<file path="src/rtl/mips_test_pkg.sv">
// Shared definitions for the CPU run-and-check sequencer: state encoding,
// default configuration and the signature rotate helper.
package mips_test_pkg;

  typedef enum logic [2:0] {
    ST_IDLE,
    ST_RST,
    ST_RUN,
    ST_SCAN,
    ST_DONE
  } state_t;

  localparam int DEF_DATA_W     = 32;
  localparam int DEF_NREGS      = 32;
  localparam int DEF_ADDR_W     = 5;
  localparam int DEF_RST_CYCLES = 2;
  localparam int DEF_RUN_CYCLES = 300;
  localparam int DEF_CNT_W      = 32;
  localparam int DEF_RD_LAT     = 0;
  localparam int DEF_HALT_EN    = 1;

  // Widest signature the rotate helper supports; callers zero-extend into it.
  localparam int SIG_MAX_W = 64;

  // Rotate the low w bits of v left by one; bits at and above w return zero.
  function automatic logic [SIG_MAX_W-1:0] rotl1(input logic [SIG_MAX_W-1:0] v,
                                                 input int w);
    logic [SIG_MAX_W-1:0] r;
    r = '0;
    for (int i = 0; i < SIG_MAX_W; i++) begin
      if (i == w - 1) r[0] = v[i];
    end
    for (int i = 1; i < SIG_MAX_W; i++) begin
      if (i < w) r[i] = v[i-1];
    end
    return r;
  endfunction

endpackage

</file>
<file path="src/rtl/mips_scan_checker.sv">
// Register-file scan engine: issues one debug read per cycle, tags returning
// data through a latency pipe, and accumulates errors and a signature.
module mips_scan_checker
  import mips_test_pkg::*;
#(
  parameter int DATA_W = DEF_DATA_W,
  parameter int NREGS  = DEF_NREGS,
  parameter int ADDR_W = DEF_ADDR_W,
  parameter int RD_LAT = DEF_RD_LAT
) (
  input  logic              clk,
  input  logic              reset,
  input  logic              clear,
  input  logic              start_scan,
  output logic              dbg_rd_en,
  output logic [ADDR_W-1:0] dbg_addr,
  input  logic [DATA_W-1:0] dbg_rdata,
  input  logic [DATA_W-1:0] exp_data,
  output logic              last_done,
  output logic [ADDR_W:0]   err_count,
  output logic [ADDR_W-1:0] first_err,
  output logic [DATA_W-1:0] signature
);

  logic              issuing_reg;
  logic [ADDR_W-1:0] issue_idx_reg;
  logic [ADDR_W-1:0] ret_idx_reg;
  logic [ADDR_W:0]   err_count_reg;
  logic [ADDR_W-1:0] first_err_reg;
  logic [DATA_W-1:0] signature_reg;
  logic [DATA_W-1:0] sig_rot;
  logic              ret_valid;
  logic              mismatch;

  always_ff @(posedge clk) begin
    if (reset || clear) begin
      issuing_reg   <= 1'b0;
      issue_idx_reg <= '0;
    end else if (start_scan) begin
      issuing_reg   <= 1'b1;
      issue_idx_reg <= '0;
    end else if (issuing_reg) begin
      if (issue_idx_reg == ADDR_W'(NREGS - 1)) begin
        issuing_reg   <= 1'b0;
        issue_idx_reg <= '0;
      end else begin
        issue_idx_reg <= issue_idx_reg + 1'b1;
      end
    end
  end

  assign dbg_rd_en = issuing_reg;
  assign dbg_addr  = issue_idx_reg;

  // The strobe is delayed by RD_LAT stages so it lines up with dbg_rdata.
  generate
    if (RD_LAT == 0) begin : g_comb
      assign ret_valid = issuing_reg;
    end else begin : g_pipe
      logic [RD_LAT:0] vchain;
      assign vchain[0] = issuing_reg;
      for (genvar gi = 0; gi < RD_LAT; gi++) begin : g_stage
        logic v_reg;
        always_ff @(posedge clk) begin
          if (reset || clear) v_reg <= 1'b0;
          else                v_reg <= vchain[gi];
        end
        assign vchain[gi+1] = v_reg;
      end
      assign ret_valid = vchain[RD_LAT];
    end
  endgenerate

  assign sig_rot  = DATA_W'(rotl1(SIG_MAX_W'(signature_reg), DATA_W));
  assign mismatch = (dbg_rdata != exp_data);

  always_ff @(posedge clk) begin
    if (reset || clear) begin
      ret_idx_reg   <= '0;
      err_count_reg <= '0;
      first_err_reg <= '0;
      signature_reg <= '0;
    end else if (ret_valid) begin
      signature_reg <= sig_rot ^ dbg_rdata;
      if (mismatch) begin
        // A zero count means no earlier mismatch, since the count saturates.
        if (err_count_reg == '0) first_err_reg <= ret_idx_reg;
        if (err_count_reg != '1) err_count_reg <= err_count_reg + 1'b1;
      end
      if (ret_idx_reg == ADDR_W'(NREGS - 1)) ret_idx_reg <= '0;
      else                                   ret_idx_reg <= ret_idx_reg + 1'b1;
    end
  end

  assign last_done = ret_valid && (ret_idx_reg == ADDR_W'(NREGS - 1));
  assign err_count = err_count_reg;
  assign first_err = first_err_reg;
  assign signature = signature_reg;

endmodule

</file>
<file path="src/rtl/mips_test_sequencer.sv">
// Run-and-check controller: resets the core, runs it for a bounded number of
// cycles or until halt, then freezes it and scans the register file.
module mips_test_sequencer
  import mips_test_pkg::*;
#(
  parameter int DATA_W     = DEF_DATA_W,
  parameter int NREGS      = DEF_NREGS,
  parameter int ADDR_W     = DEF_ADDR_W,
  parameter int RST_CYCLES = DEF_RST_CYCLES,
  parameter int RUN_CYCLES = DEF_RUN_CYCLES,
  parameter int CNT_W      = DEF_CNT_W,
  parameter int RD_LAT     = DEF_RD_LAT,
  parameter int HALT_EN    = DEF_HALT_EN
) (
  input  logic              clk,
  input  logic              reset,
  input  logic              start,
  input  logic              halt,
  output logic              cpu_reset,
  output logic              cpu_hold,
  output logic              dbg_rd_en,
  output logic [ADDR_W-1:0] dbg_addr,
  input  logic [DATA_W-1:0] dbg_rdata,
  input  logic [DATA_W-1:0] exp_data,
  output logic              busy,
  output logic              done,
  output logic              pass,
  output logic              halted,
  output logic [ADDR_W:0]   err_count,
  output logic [ADDR_W-1:0] first_err,
  output logic [DATA_W-1:0] signature,
  output logic [CNT_W-1:0]  cycle_count
);

  state_t           state_reg, state_next;
  logic [CNT_W-1:0] rst_cnt_reg, rst_cnt_next;
  logic [CNT_W-1:0] cycle_count_reg, cycle_count_next;
  logic             halted_reg, halted_next;
  logic             clear;
  logic             start_scan;
  logic             last_done;

  always_ff @(posedge clk) begin
    if (reset) begin
      state_reg       <= ST_IDLE;
      rst_cnt_reg     <= '0;
      cycle_count_reg <= '0;
      halted_reg      <= 1'b0;
    end else begin
      state_reg       <= state_next;
      rst_cnt_reg     <= rst_cnt_next;
      cycle_count_reg <= cycle_count_next;
      halted_reg      <= halted_next;
    end
  end

  always_comb begin
    state_next       = state_reg;
    rst_cnt_next     = rst_cnt_reg;
    cycle_count_next = cycle_count_reg;
    halted_next      = halted_reg;
    clear            = 1'b0;
    start_scan       = 1'b0;
    case (state_reg)
      ST_IDLE, ST_DONE: begin
        if (start) begin
          state_next       = ST_RST;
          clear            = 1'b1;
          rst_cnt_next     = '0;
          cycle_count_next = '0;
          halted_next      = 1'b0;
        end
      end
      ST_RST: begin
        if (rst_cnt_reg == CNT_W'(RST_CYCLES - 1)) begin
          state_next   = ST_RUN;
          rst_cnt_next = '0;
        end else begin
          rst_cnt_next = rst_cnt_reg + 1'b1;
        end
      end
      ST_RUN: begin
        cycle_count_next = cycle_count_reg + 1'b1;
        // Halt takes priority so a halt on the final cycle still reports halted.
        if ((HALT_EN != 0) && halt) begin
          halted_next = 1'b1;
          state_next  = ST_SCAN;
          start_scan  = 1'b1;
        end else if (cycle_count_next == CNT_W'(RUN_CYCLES)) begin
          state_next = ST_SCAN;
          start_scan = 1'b1;
        end
      end
      ST_SCAN: begin
        if (last_done) state_next = ST_DONE;
      end
      default: state_next = ST_IDLE;
    endcase
  end

  mips_scan_checker #(
    .DATA_W (DATA_W),
    .NREGS  (NREGS),
    .ADDR_W (ADDR_W),
    .RD_LAT (RD_LAT)
  ) u_checker (
    .clk        (clk),
    .reset      (reset),
    .clear      (clear),
    .start_scan (start_scan),
    .dbg_rd_en  (dbg_rd_en),
    .dbg_addr   (dbg_addr),
    .dbg_rdata  (dbg_rdata),
    .exp_data   (exp_data),
    .last_done  (last_done),
    .err_count  (err_count),
    .first_err  (first_err),
    .signature  (signature)
  );

  assign cpu_reset   = (state_reg == ST_RST);
  assign cpu_hold    = !((state_reg == ST_RST) || (state_reg == ST_RUN));
  assign busy        = (state_reg == ST_RST) || (state_reg == ST_RUN) ||
                       (state_reg == ST_SCAN);
  assign done        = (state_reg == ST_DONE);
  assign pass        = done && (err_count == '0);
  assign halted      = halted_reg;
  assign cycle_count = cycle_count_reg;

endmodule

</file>
<file path="config.mk">
export PLATFORM = ihp-sg13g2
export DESIGN_NAME = mips_test_sequencer
export DESIGN_NICKNAME = d
export VERILOG_FILES = /design/src/rtl/mips_test_pkg.sv /design/src/rtl/mips_scan_checker.sv /design/src/rtl/mips_test_sequencer.sv
export SDC_FILE = /design/constraint.sdc
export NUM_CORES = 1
export LEC_CHECK = 0
export BUFFER_PORTS_ARGS = -buffer_cell sg13g2_buf_2
export CORE_MARGIN = 35
export CORE_UTILIZATION = 58
export CTS_BUF_LIST = sg13g2_buf_4 sg13g2_buf_8
export CTS_CLUSTER_DIAMETER = 100
export DETAILED_ROUTE_END_ITERATION = 12
export PLACE_DENSITY = 0.92
export SLEW_MARGIN = 25
export SYNTH_ARGS = -nofsm -noshare
export SYNTH_HDL_FRONTEND = slang
export SYNTH_SLANG_ARGS = --single-unit
</file>
<file path="constraint.sdc">
create_clock -name clk -period 1.7 [get_ports clk]
set_input_delay 0.085 -clock clk [delete_from_list [all_inputs] [get_ports clk]]
set_output_delay 0.085 -clock clk [all_outputs]
set_load 0.1 [all_outputs]
</file>
<file path="ihp-sg13g2_excerpts/config.mk">
# Excerpt of ihp-sg13g2/config.mk
# A value set with ?= is a default, which the design's own settings replace.
export DONT_USE_CELLS += \
sg13g2_lgcp_1 \
sg13g2_sighold \
sg13g2_slgcp_1 \
sg13g2_dfrbp_2
export IO_PLACER_V ?= Metal2
export IO_PLACER_H ?= Metal3
export MIN_ROUTING_LAYER    ?= Metal2
export MAX_ROUTING_LAYER    ?= Metal5
</file>
<file path="ihp-sg13g2_excerpts/tech.lef">
# Excerpt of ihp-sg13g2/lef/sg13g2_tech.lef
LAYER Metal2
  TYPE ROUTING ;
  DIRECTION VERTICAL ;
  PITCH 0.48 ;
  WIDTH 0.20 ;
END Metal2
LAYER Metal3
  TYPE ROUTING ;
  DIRECTION HORIZONTAL ;
  PITCH 0.42 ;
  WIDTH 0.20 ;
END Metal3
LAYER Metal4
  TYPE ROUTING ;
  DIRECTION VERTICAL ;
  PITCH 0.48 ;
  WIDTH 0.20 ;
END Metal4
LAYER Metal5
  TYPE ROUTING ;
  DIRECTION HORIZONTAL ;
  PITCH 0.42 ;
  WIDTH 0.20 ;
END Metal5
# Excerpt of ihp-sg13g2/lef/sg13g2_stdcell.lef
SITE CoreSite
  CLASS CORE ;
  SIZE 0.48 BY 3.78 ;
END CoreSite
</file>
<file path="ihp-sg13g2_excerpts/setRC.tcl">
# Excerpt of ihp-sg13g2/setRC.tcl
# kohm/um and pF/um, for estimates until the routed wires are extracted.
set_layer_rc -layer Metal2 -resistance 2.53519E-03 -capacitance 1.69121E-04
set_layer_rc -layer Metal3 -resistance 1.54329E-03 -capacitance 1.82832E-04
set_layer_rc -layer Metal4 -resistance 6.31424E-04 -capacitance 1.66454E-04
set_layer_rc -layer Metal5 -resistance 6.84051E-04 -capacitance 8.57431E-05
set_wire_rc -signal -resistance 2.07259E-03 -capacitance 1.73072E-04
set_wire_rc -clock -resistance 2.48603E-03 -capacitance 1.44812E-04
</file>
<file path="ihp-sg13g2_excerpts/cells.lib">
/* Excerpt of the cell library that the flow read, with its values unchanged. Cells: for some kinds
   of gate, the type with the most total area after synthesis (run 1). It also covers part of the
   worst setup path after layout (run 1). Delay tables are given for some arcs of that path. The
   other tables are samples, cut to their first index points. Everything else is left out. */
/* ihp-sg13g2/lib/sg13g2_stdcell_typ_1p20V_25C.lib */
library (sg13g2_stdcell_typ_1p20V_25C) {
  delay_model : table_lookup;
  capacitive_load_unit (1,pf);
  leakage_power_unit : "1pW";
  time_unit : "1ns";
  voltage_unit : "1V";
  nom_temperature : 25;
  nom_voltage : 1.2;
  operating_conditions (sg13g2_stdcell_typ_1p20V_25C) {
    process : 1;
    temperature : 25;
    voltage : 1.2;
  }
  power_lut_template (POWER_7x7ds1) {
    variable_1 : input_transition_time;
    variable_2 : total_output_net_capacitance;
  }
  lu_table_template (TIMING_DELAY_7x7ds1) {
    variable_1 : input_net_transition;
    variable_2 : total_output_net_capacitance;
  }
  power_lut_template (passive_POWER_7x1ds1) {
    variable_1 : input_transition_time;
  }
  cell (sg13g2_a21oi_1) {
    area : 9.072;
    cell_leakage_power : 114.477;
    pin (Y) {
      direction : "output";
      function : "!((A1*A2)+B1)";
      max_capacitance : 0.3;
      internal_power () {
        related_pin : "B1";
        rise_power (POWER_7x7ds1) {
          index_1 ("0.0186, 0.0966, 0.174");
          index_2 ("0.001, 0.0234, 0.039");
          values ( \
            "0.00220478, 0.00264468, 0.0026041", \
            "0.00214634, 0.00240001, 0.00244723", \
            "0.00229774, 0.00232475, 0.00238325" \
          );
        }
      }
    }
    pin (A1) {
      direction : "input";
      capacitance : 0.00301392;
    }
    pin (A2) {
      direction : "input";
      capacitance : 0.00304949;
    }
    pin (B1) {
      direction : "input";
      capacitance : 0.00287829;
    }
  }
  cell (sg13g2_dfrbpq_1) {
    area : 48.9888;
    cell_leakage_power : 510.516;
    pin (Q) {
      direction : "output";
      function : "IQ";
      max_capacitance : 0.3;
      timing () {
        related_pin : "CLK";
        timing_sense : non_unate;
        timing_type : rising_edge;
        cell_rise (TIMING_DELAY_7x7ds1) {
          index_1 ("0.0186, 0.0966, 0.174, 0.3294, 0.6408, 1.263, 2.5074");
          index_2 ("0.001, 0.0234, 0.039, 0.0648, 0.108, 0.18, 0.3");
          values ( \
            "0.156312, 0.221556, 0.264872, 0.336742, 0.456284, 0.655461, 0.98727", \
            "0.193883, 0.259702, 0.303134, 0.374646, 0.494267, 0.693571, 1.02603", \
            "0.219552, 0.28525, 0.328671, 0.400172, 0.519756, 0.718981, 1.05283", \
            "0.258003, 0.323679, 0.367198, 0.438686, 0.558207, 0.75734, 1.0894", \
            "0.313349, 0.378983, 0.422406, 0.494019, 0.613563, 0.812697, 1.14462", \
            "0.389671, 0.455303, 0.498808, 0.570266, 0.689911, 0.889149, 1.22102", \
            "0.492522, 0.55849, 0.601935, 0.673454, 0.793027, 0.992345, 1.32417" \
          );
        }
      }
    }
    pin (CLK) {
      direction : "input";
      capacitance : 0.00276968;
      internal_power () {
        rise_power (passive_POWER_7x1ds1) {
          index_1 ("0.0186, 0.0966");
          values ( \
            "0.0110468, 0.0106605" \
          );
        }
      }
    }
    pin (D) {
      direction : "input";
      capacitance : 0.00141962;
    }
    pin (RESET_B) {
      direction : "input";
      capacitance : 0.00508666;
    }
    ff (IQ,IQN) {
      clear : "RESET_B'";
      clocked_on : "CLK";
      next_state : "D";
    }
  }
  cell (sg13g2_nand3_1) {
    area : 9.072;
    pin (Y) {
      direction : "output";
      function : "!(A*B*C)";
      max_capacitance : 0.3;
      timing () {
        related_pin : "A";
        timing_sense : negative_unate;
        timing_type : combinational;
        cell_fall (TIMING_DELAY_7x7ds1) {
          index_1 ("0.0186, 0.0966, 0.174, 0.3294, 0.6408, 1.263, 2.5074");
          index_2 ("0.001, 0.0234, 0.039, 0.0648, 0.108, 0.18, 0.3");
          values ( \
            "0.0439296, 0.180243, 0.273306, 0.426913, 0.684112, 1.11264, 1.82685", \
            "0.0694206, 0.217081, 0.310674, 0.464647, 0.722055, 1.15111, 1.86538", \
            "0.0856332, 0.252329, 0.347774, 0.502035, 0.759518, 1.18809, 1.90242", \
            "0.108146, 0.311207, 0.416124, 0.575859, 0.834069, 1.2623, 1.97746", \
            "0.140848, 0.401689, 0.527262, 0.708536, 0.98259, 1.41476, 2.12781", \
            "0.187646, 0.531913, 0.692326, 0.915855, 1.23504, 1.70455, 2.43509", \
            "0.254861, 0.712685, 0.926169, 1.21319, 1.61689, 2.17871, 2.99382" \
          );
        }
      }
    }
    pin (A) {
      direction : "input";
      capacitance : 0.00287977;
    }
    pin (B) {
      direction : "input";
      capacitance : 0.00300949;
    }
    pin (C) {
      direction : "input";
      capacitance : 0.00297917;
    }
  }
  cell (sg13g2_nor2_1) {
    area : 7.2576;
    cell_leakage_power : 82.9235;
    pin (Y) {
      direction : "output";
      function : "!(A+B)";
      max_capacitance : 0.3;
    }
    pin (A) {
      direction : "input";
      capacitance : 0.00304068;
    }
    pin (B) {
      direction : "input";
      capacitance : 0.00291906;
    }
  }
}
</file>
; ---- Word level (Yosys, flattened, before mapping)
; Index checks and enable logic that the tools add are counted.
[op_classes]
muxes = 23
eq_ne = 15
n_bitwise = 1
n_mul = 0
n_addsub = 5
shift = 0
reduce_logical = 18
div_mod_pow = 0
magnitude_cmp = 0
[op_table]
columns = op, count
row1 = one-hot mux 32 bit (2 select lines), 2
row2 = "adder 32 x 1 -> 32 bit, second input constant", 2
row3 = two-way mux 32 bit, 2
row4 = "equality test 32 x 1 -> 1 bit, second input constant", 1
row5 = "equality test 32 x 9 -> 1 bit, second input constant", 1
row6 = != test 32 bit, 1
row7 = XOR 32 bit, 1
row8 = two-way mux 3 bit, 5
row9 = one-hot mux 3 bit (4 select lines), 1
row10 = "adder 5 x 1 -> 5 bit, second input constant", 2
row11 = "equality test 5 bit, second input constant", 2
row12 = two-way mux 1 bit, 10
row13 = two-way mux 5 bit, 2
row14 = AND reduction 3 bit, 3
row15 = "adder 6 x 1 -> 6 bit, second input constant", 1
row16 = "equality test 3 x 2 -> 1 bit, second input constant", 2
row17 = logical NOT 6 bit, 1
row18 = "!= test 2 bit, second input constant", 3
row19 = "!= test 6 bit, second input constant", 1
row20 = AND reduction 2 bit, 2
row21 = AND reduction 4 bit, 1
row22 = nonzero test 2 bit, 2
row23 = OR reduction 2 bit, 2
row24 = "equality test 3 x 1 -> 1 bit, second input constant", 1
row25 = other kinds (8), 11
[totals]
output_inout_bits = 87
input_bits = 68
ram_bits = 0
rom_bits = 0
wordCells = 72
latchBits = 0
memories = 0
ff_bits = 122

; ---- Longest topological paths before layout
; Gate-level depths: netlist (run 1).
[logic_depth]
word_depth = 6
ltp_mapped = 10
ltp_nobuf = 7

; ---- Hierarchy
; From an unflattened synthesis (run 1), not the netlist that was laid out.
[hier_totals]
cells_unflattened = 895
area_unflattened_um2 = 13736.5
[modules_own_cells]
columns = mod, area_per_inst_um2, n_inst, seq_area_each_um2, cells_per_inst
row1 = mips_test_sequencer, 8233.4, 1, 3331.2, 566
row2 = mips_scan_checker, 5503.1, 1, 2645.4, 329

; ---- Worst setup path before layout (run 1)
; OpenSTA, ideal clock, no wires.
[synth_timing]
kind = register to output
start = reg u_checker.err_count_reg[0] (netlist: u_checker.err_count[0])
end = out pass
t_required_ns = 1.615
t_arrival_ns = 1.711
stages_incl_launch_ff = 4
path_buffers = 1
path_slack_ns = -0.096
cell_sequence = dfrbpq_1 -> buf_1 -> or4_1 -> nor3_1
[synth_between]
elab_chain_cells = 2
[synth_lines]
columns = element, line_no
row1 = start: declaration, mips_scan_checker.sv:28  ; logic [ADDR_W:0] err_count_reg;
row2 = start signal: assignment, mips_scan_checker.sv:88  ; if (err_count_reg != '1) err_count_reg <= err_count_reg + 1'b1;
row3 = logical NOT 6 bit, mips_test_sequencer.sv:126  ; assign pass = done && (err_count == '0);
row4 = logical AND 1 bit, mips_test_sequencer.sv:126
row5 = end: declaration, mips_test_sequencer.sv:27  ; output logic pass,
; Every way passes these cells.

; ---- Worst setup path in the final report (run 1)
[layout_timing]
start = reg rst_cnt_reg[2]
end = reg rst_cnt_reg[15]
[layout_between]
elab_chain_cells = 3
word_cells_on_any_way = 4
cone_classes = add/sub (1) / eq/ne (1) / mux (2)
[layout_lines]
columns = element, line_no
row1 = start: declaration, mips_test_sequencer.sv:36  ; logic [CNT_W-1:0] rst_cnt_reg, rst_cnt_next;
row2 = start signal: assignment, mips_test_sequencer.sv:51  ; rst_cnt_reg <= rst_cnt_next;
row3 = adder 32 x 1 -> 32 bit or equality test 32 x 1 -> 1 bit (tied branches), "mips_test_sequencer.sv:79, mips_test_sequencer.sv:75"
row4 = two-way mux 32 bit (*), mips_test_sequencer.sv:75  ; if (rst_cnt_reg == CNT_W'(RST_CYCLES - 1)) begin
row5 = one-hot mux 32 bit (2 select lines) (*), mips_test_sequencer.sv:64  ; case (state_reg)
; Mark *: on every way between the ends. The rest lies on a longest branch, timed or not.
; A chain may end at the register's enable or synchronous reset.

; ---- Cells and area after synthesis (run 1), for the excerpt's cell types
[synth_cell_usage]
columns = cell, count, area_um2
row1 = dfrbpq_1, 122, 5976.6
row2 = a21oi_1, 89, 807.4
row3 = nor2_1, 108, 783.8
row4 = nand3_1, 31, 281.2
row5 = types not in the excerpt (29), 517, 5312.2
row6 = all cells, 867, 13161.3

; ---- Worst setup path after layout (run 1), arc by arc
; With extracted wires. A load is pins plus wire; the timer also models wire resistance, so a delay can differ from the table's value at that load.
[layout_path_start]
kind = register to register
launch_clk_at_ns = 0.3032
[layout_path_arcs]
columns = cell, pins, edges, input_wire_delay_ns, input_slew_ns, fanout, load_pF, arc_delay_ns, out_arrival_ns
row1 = dfrbpq_1, CLK->Q, rise->rise, 0.0000, 0.0246, 4, 0.0226, 0.2220, 0.5252
row2 = and3_1, C->X, rise->rise, 0.0002, 0.0984, 6, 0.0243, 0.2109, 0.7362
row3 = nand3_1, A->Y, rise->fall, 0.0004, 0.1105, 6, 0.0361, 0.2995, 1.0362
row4 = buf_1, A->X, fall->fall, 0.0006, 0.3124, 5, 0.0215, 0.1858, 1.2226
row5 = nor3_1, C->Y, fall->rise, 0.0002, 0.0802, 4, 0.0190, 0.2392, 1.4620
row6 = a21oi_1, A2->Y, rise->fall, 0.0002, 0.2677, 1, 0.0042, 0.1260, 1.5883
row7 = o21ai_1, A2->Y, fall->rise, 0.0000, 0.0737, 1, 0.0040, 0.1012, 1.6895
row8 = nand2_1, B->Y, rise->fall, 0.0000, 0.0844, 1, 0.0037, 0.0683, 1.7578
[layout_capture]
t_arrival_ns = 1.7578
t_required_ns = 1.8766
path_slack_ns = 0.1188

==> results of run 1 <==
-- final cells by class --
class / instances / area [sq um]
Clock buffer: 49 / 1160
Fill cell: 860 / 5660
Sequential cell: 122 / 5990
Tie cell: 122 / 885
Clock inverter: 7 / 38.1
Timing Repair Buffer: 217 / 1890
Inverter: 26 / 143
Multi-Input combinational cell: 640 / 6390
-- cells in the final DEF (no fill, tap or decap), types with 12 or more instances in the layout --
cell        n
nor4_1     25
nor2_1    108
inv_1      32
xor2_1     38
nor3_1     16
o21ai_1    68
buf_2     163
a21oi_1    89
nand4_1    32
nand3b_1   16
xnor2_1    39
buf_1      52
and2_1     34
nand2b_1   12
tiehi     122
nand2_1    60
buf_8      49
nand3_1    31
dfrbpq_1  117
-- synthesized netlist by cell type --
| master | n | area [sq um] |
|---|---|---|
| dfrbpq_1 | 122 | 5980 |
| nor2_1 | 108 | 784 |
| a21oi_1 | 89 | 807 |
| o21ai_1 | 68 | 617 |
| nand2_1 | 60 | 435 |
| buf_1 | 58 | 421 |
| xnor2_1 | 39 | 566 |
| xor2_1 | 38 | 552 |
| and2_1 | 34 | 308 |
| nand4_1 | 32 | 348 |
| nand3_1 | 31 | 281 |
| inv_1 | 26 | 142 |
| nor4_1 | 25 | 272 |
| nor3_1 | 17 | 154 |
| nand3b_1 | 16 | 203 |
| buf_2 | 14 | 127 |
| nand2b_1 | 13 | 118 |
| and3_1 | 11 | 140 |
| mux2_1 | 11 | 200 |
| a22oi_1 | 10 | 108 |
| nor2b_1 | 9 | 81.6 |
| a21o_1 | 6 | 76.2 |
| and4_1 | 5 | 72.6 |
| or2_1 | 4 | 36.3 |
| or3_1 | 4 | 50.8 |
| or4_1 | 4 | 58.1 |
| buf_4 | 3 | 43.5 |
| buf_8 | 3 | 70.8 |
| a221oi_1 | 2 | 29.0 |
| nor4_2 | 2 | 43.5 |
| a21oi_2 | 1 | 14.5 |
| nor3_2 | 1 | 16.3 |
| tiehi | 1 | 7.26 |
-- worst reg2reg max path, stage delays in order, from the launching register on --
cell and delay [ns]:
dfrbpq_1 0.22, and3_1 0.21, nand3_1 0.30, buf_1 0.19
nor3_1 0.24, a21oi_1 0.13, o21ai_1 0.10, nand2_1 0.07
-- through the flow --
stage	power (mW)	worst slack, ns	utilization
2_1_floorplan	4.38	0.00211	-
3_3_place_gp	4.57	0.289	0.689
3_5_place_dp	4.59	0.173	0.689
4_1_cts	7.69	0.0112	0.744
5_1_grt	7.91	0.0157	0.744
6_report	7.70	0.119	0.744
-- metal layers --
metal	wire length (microns)	track usage	vias to the layer above
Metal1	-	-	3570
Metal2	15600	0.203	3269
Metal3	15100	0.141	283
Metal4	1320	0.000357	2
Metal5	23	0	-
-- worst paths after layout --
kind	slack, ns	end
max	0.12	rst_cnt_reg[15]
min	0.04	state_reg[2]
max reg2reg	0.12	rst_cnt_reg[15]
min reg2reg	0.32	halted
-- timing repair --
| item | CTS | global route |
|---|---|---|
| hold buffers | 2 | 0 |
| setup buffers | 0 | 0 |
| setup endpoints to repair | 0 | 2 |
| hold endpoints to repair | 2 | 0 |
| gates resized for setup | 0 | 2 |
-- power by group --
part           internal [mW]  total [mW]  switching (mW)
Sequential              3.93        3.94          0.0171
Combinational          0.197       0.641           0.444
Clock                   2.12        3.12            1.00
Total                   6.24        7.70            1.46
-- cell families (layout without fill, tap and decap cells) --
| family | Yosys count | after routing | synth area share |
|---|---|---|---|
| other | 1 | 122 | 0.000551 |
| xor gates and xnor gates | 77 | 77 | 0.0849 |
| muxes | 11 | 11 | 0.0152 |
| and+or+nand+nor | 376 | 376 | 0.259 |
| buffers and inverters | 104 | 299 | 0.0611 |
| DFF | 122 | 122 | 0.454 |
| AOI/OAI and AO/OA | 176 | 176 | 0.126 |
==> flow_summary.ini, run 1 <==
[placed_design]
gp_congestion = 0.631
dp_cells = 1125
port_buffers = 154
placed_area_sq_mm = 0.0153
dp_hpwl_microns = 24400

[critical_path]
path_buf_inv = 1
path_delay_family = simple AND/OR/NAND/NOR gates
path_cells = and3_1 > nand3_1 > buf_1 > nor3_1 > a21oi_1 > o21ai_1 > nand2_1
critical_path.max_fanout = 6
endpoint_kind = flip-flop
cp.depth = 7
cp-startpoint = rst_cnt_reg[2]
rr_worst_depth = 7
cp_data_arrival_time_ns = 1.76
cpMaxStageDelayCell = nand3_1
slowest_delay_ns = 0.30
crit_type = flip-flop to flip-flop
regToRegStartpoint = rst_cnt_reg[2]
worstSetupStartpointType = flip-flop
required_ns = 1.88

[sta]
rsz0062_at_grt = no
setup_tns_ns = 0
tightestPinTransition_ns = 0.338
min_period_ns = 1.58
setup_violations = 0
slew_headroom = 0.865
fin_crit_sh = 0.930
drv_fanout = 1
clock_skew_ns = 0.00865
hold_violations = 0
fin_hold_ws_ns = 0.0373
drv_slew = 0
timing.fmax_mhz = 632

[cts]
cts_made_buffers = 49
root_buffer = buf_8
cts.clk_slew.worst_paths_ns = 0.02
cts_tree = built
clock_latency_ns = 0.30
clk_path_buf_depth = 3
htree_levels = 5
clock-sinks = 122

[synthesis]
synth.distinct_cells = 33
netlist_area_sq_mm = 0.0132
netlist_instances = 867
yosysWarningCount = 1
syn_area_per_cell_sq_um = 15.2
yosysSeqAreaShare = 0.454
ys_ff_latch = 122

[drt]
dr.pass1.iters = 5
wl_per_cell_microns = 27.2
vias_per_cell = 6.02
first_iter_violations = 418
ant_nets = 0
drc = 0
via_count = 7124
wl_microns = 32100

[floorplanning]
chipWidth_microns = 221
n_tap_cell = 0
num_rows = 39
ioPinCount = 155
initial_core_util = 0.594
die_area_sq_mm = 0.0487
die_y_microns = 221
core-area_sq_mm = 0.0221

[power_and_ir_drop]
leakage_nw = 482
peakVddDrop_mv = 6.66
p_per_area_mw_per_mm2 = 467

[layout]
antennaDiodeCount = 0
final_area_sq_mm = 0.0165
drive_gt1_frac = 0.189
num-nets-final = 1246
fin_cells = 1183
areaGrowthSynthToFinish_pct = 25.2

[grt]
antenna_found_initial = 0
grt_max_degree = 17
grt.total_usage = 0.0845
grt_pass1_wl_microns = 47900
overflow = 0
grt_pass1_vias = 6969

[outcome]
failed_checks = fanout limit
outcome = complete, but fails checks

[hold_path]
hp-start = start
hold_depth = 4
hold_path_class = input port to flip-flop

[run]
maxCapViolations = 0
Power figures use the tool's default switching activity.
==> run 2, diff against run 1 <==
--- a/config.mk
+++ b/config.mk
@@ -7,11 +7,11 @@
 export LEC_CHECK = 0
 export BUFFER_PORTS_ARGS = -buffer_cell sg13g2_buf_2
 export CORE_MARGIN = 35
-export CORE_UTILIZATION = 58
+export CORE_UTILIZATION = 39
 export CTS_BUF_LIST = sg13g2_buf_4 sg13g2_buf_8
 export CTS_CLUSTER_DIAMETER = 100
 export DETAILED_ROUTE_END_ITERATION = 12
-export PLACE_DENSITY = 0.92
+export PLACE_DENSITY = 0.68
 export SLEW_MARGIN = 25
 export SYNTH_ARGS = -nofsm -noshare
 export SYNTH_HDL_FRONTEND = slang
==> run 2 against run 1 <==
  * The run still ends with fanout limit unresolved
  * Largest power group unchanged
  * Core utilization down 24 points
  * Critical endpoint is now cpu_reset
  * Sequential share of layout area down 0.072 points
  * Combinational power about the same
==> flow_summary.ini, run 2 (synthesis gave the netlist of run 1 again) <==
[outcome]
outcome = complete, but fails checks
failed_checks = fanout limit

[placed_design]
placed_area_sq_mm = 0.0153
gp_congestion = 0.626
dp_hpwl_microns = 24600
port_buffers = 154
dp_cells = 1129

[drt]
wl_metal3_microns = 15700
via_count = 6672
drc = 0
dr.pass1.iters = 4
wl_microns = 30600
wl_metal2_microns = 14400
wl_metal4_microns = 484
first_iter_violations = 279
wl_per_cell_microns = 25.8
ant_nets = 0
vias_per_cell = 5.63

[hold_path]
hold_path_end = state_reg[2]
hold_depth = 4
hold_path_class = input port to flip-flop
hp-start = start

[power_and_ir_drop]
leakage_nw = 1090
peakVddDrop_mv = 7.33
p_per_area_mw_per_mm2 = 465

[floorplanning]
num_rows = 47
initial_core_util = 0.404
die_area_sq_mm = 0.0644
chipWidth_microns = 254
die_y_microns = 254
core-area_sq_mm = 0.0326
ioPinCount = 155
n_tap_cell = 0

[cts]
postCtsSetupBuffers = 0
root_buffer = buf_8
clk_path_buf_depth = 3
cts.clk_slew.worst_paths_ns = 0.02
clock_latency_ns = 0.30
cts_tree = built
clock-sinks = 122
htree_levels = 5
cts_made_buffers = 49

[grt]
overflow = 0
antenna_found_initial = 0
grt.total_usage = 0.0616
grt_pass1_wl_microns = 46500
grt_max_degree = 17
grt_pass1_vias = 6790

[critical_path]
slowest_delay_ns = 0.21
path_delay_family = buffers and inverters
path_cells = nor2b_1 > nand2b_2 > inv_1 > buf_2 > buf_1 > buf_4
cpMaxStageDelayCell = dfrbpq_1
endpoint_kind = output pin
worstSetupStartpointType = flip-flop
critical_path.max_fanout = 7
required_ns = 1.62
rrSetupSlack_ns = 0.23
regToRegStartpoint = rst_cnt_reg[0]
cp_data_arrival_time_ns = 1.45
path_buf_inv = 4
crit_type = flip-flop to output pin
rr_worst_depth = 7
timing.rr.end = rst_cnt_reg[17]

[layout]
final_area_sq_mm = 0.0165
antennaDiodeCount = 0
fin_cells = 1186
n_fill_cell = 1891
drive_gt1_frac = 0.191
utilization = 0.507
layout_common_cells = buf_2, tiehi, dfrbpq_1
areaGrowthSynthToFinish_pct = 25.5
final_common_cell = buf_2
num-nets-final = 1249

[sta]
slew_headroom = 0.854
tightestPinTransition_ns = 0.367
setup_tns_ns = 0
fin_crit_sh = 0.901
min_period_ns = 1.53
setup_violations = 0
drv_fanout = 1
hold_violations = 0
clock_skew_ns = 0.00940
drv_slew = 0
rsz0062_at_grt = no
timing.fmax_mhz = 653

[run]
maxCapViolations = 0
[run 2: changes by cell type in the layout (fill, tap and decap cells not counted), sizes merged]
| cell | change |
|---|---|
| buf | +4 |
| dlygate4sd3 | -1 |
[run 2: worst max path at each step]
stage / from / to / slack, ns / depth (start not counted)
6_report: state_reg[0] / cpu_reset / 0.17 / 6
5_1_grt: state_reg[0] / cpu_reset / 0.009 / 6
4_1_cts: state_reg[0] / cpu_reset / 0.03 / 6
3_5_place_dp: dbg_rdata[4] / u_checker.first_err[4] / 0.24 / 7
3_3_place_gp: dbg_rdata[4] / u_checker.first_err[3] / 0.29 / 7
2_1_floorplan: cycle_count[20] / cycle_count[31] / 0.002 / 9
[run 2: metrics by stage]
stage,worst slack [ns],power (mW),hold WS (ns)
after floorplan,0.00211,4.38,0.213
after global placement,0.291,4.60,0.298
after detailed placement,0.242,4.60,0.298
after CTS,0.0253,7.71,0.00458
after global routing,0.00890,7.94,0.0227
final,0.169,7.68,0.0268
[run 2: tightest hold or removal path, cell delays in order]
cell and delay (ns):
buf_2 0.06, nor3_1 0.05, nand2_1 0.04, a21oi_1 0.05
[run 2: cell type report]
cell class                 count  area (sq um)  share of cell area
multi-input combinational    640          6390               0.387
sequential                   122          5990               0.362
timing repair buffer         220          1920               0.116
clock buffer                  49          1160              0.0700
tie                          122           885              0.0536
inverter                      26           142             0.00857
clock inverter                 7          38.1             0.00231
[run 2: timing repair]
item / CTS / global route
hold buffers: 1 / 0
resized for setup: 1 / 1
endpoints found under the setup margin: 1 / 1
endpoints found under the hold margin: 1 / 0
[run 2: power breakdown]
group / internal [mW] / switching, mW
combinational: 0.202 / 0.436
sequential: 3.93 / 0.0174
clock: 2.11 / 0.986
[run 2: layer usage]
metal | part of all wire | track usage | up-vias
Metal2 | 0.47 | 0.135 | 2997
Metal3 | 0.51 | 0.113 | 96
Metal4 | 0.016 | 0 | 0
Metal5 | 0 | 0 | -
Metal1 | - | - | 3579
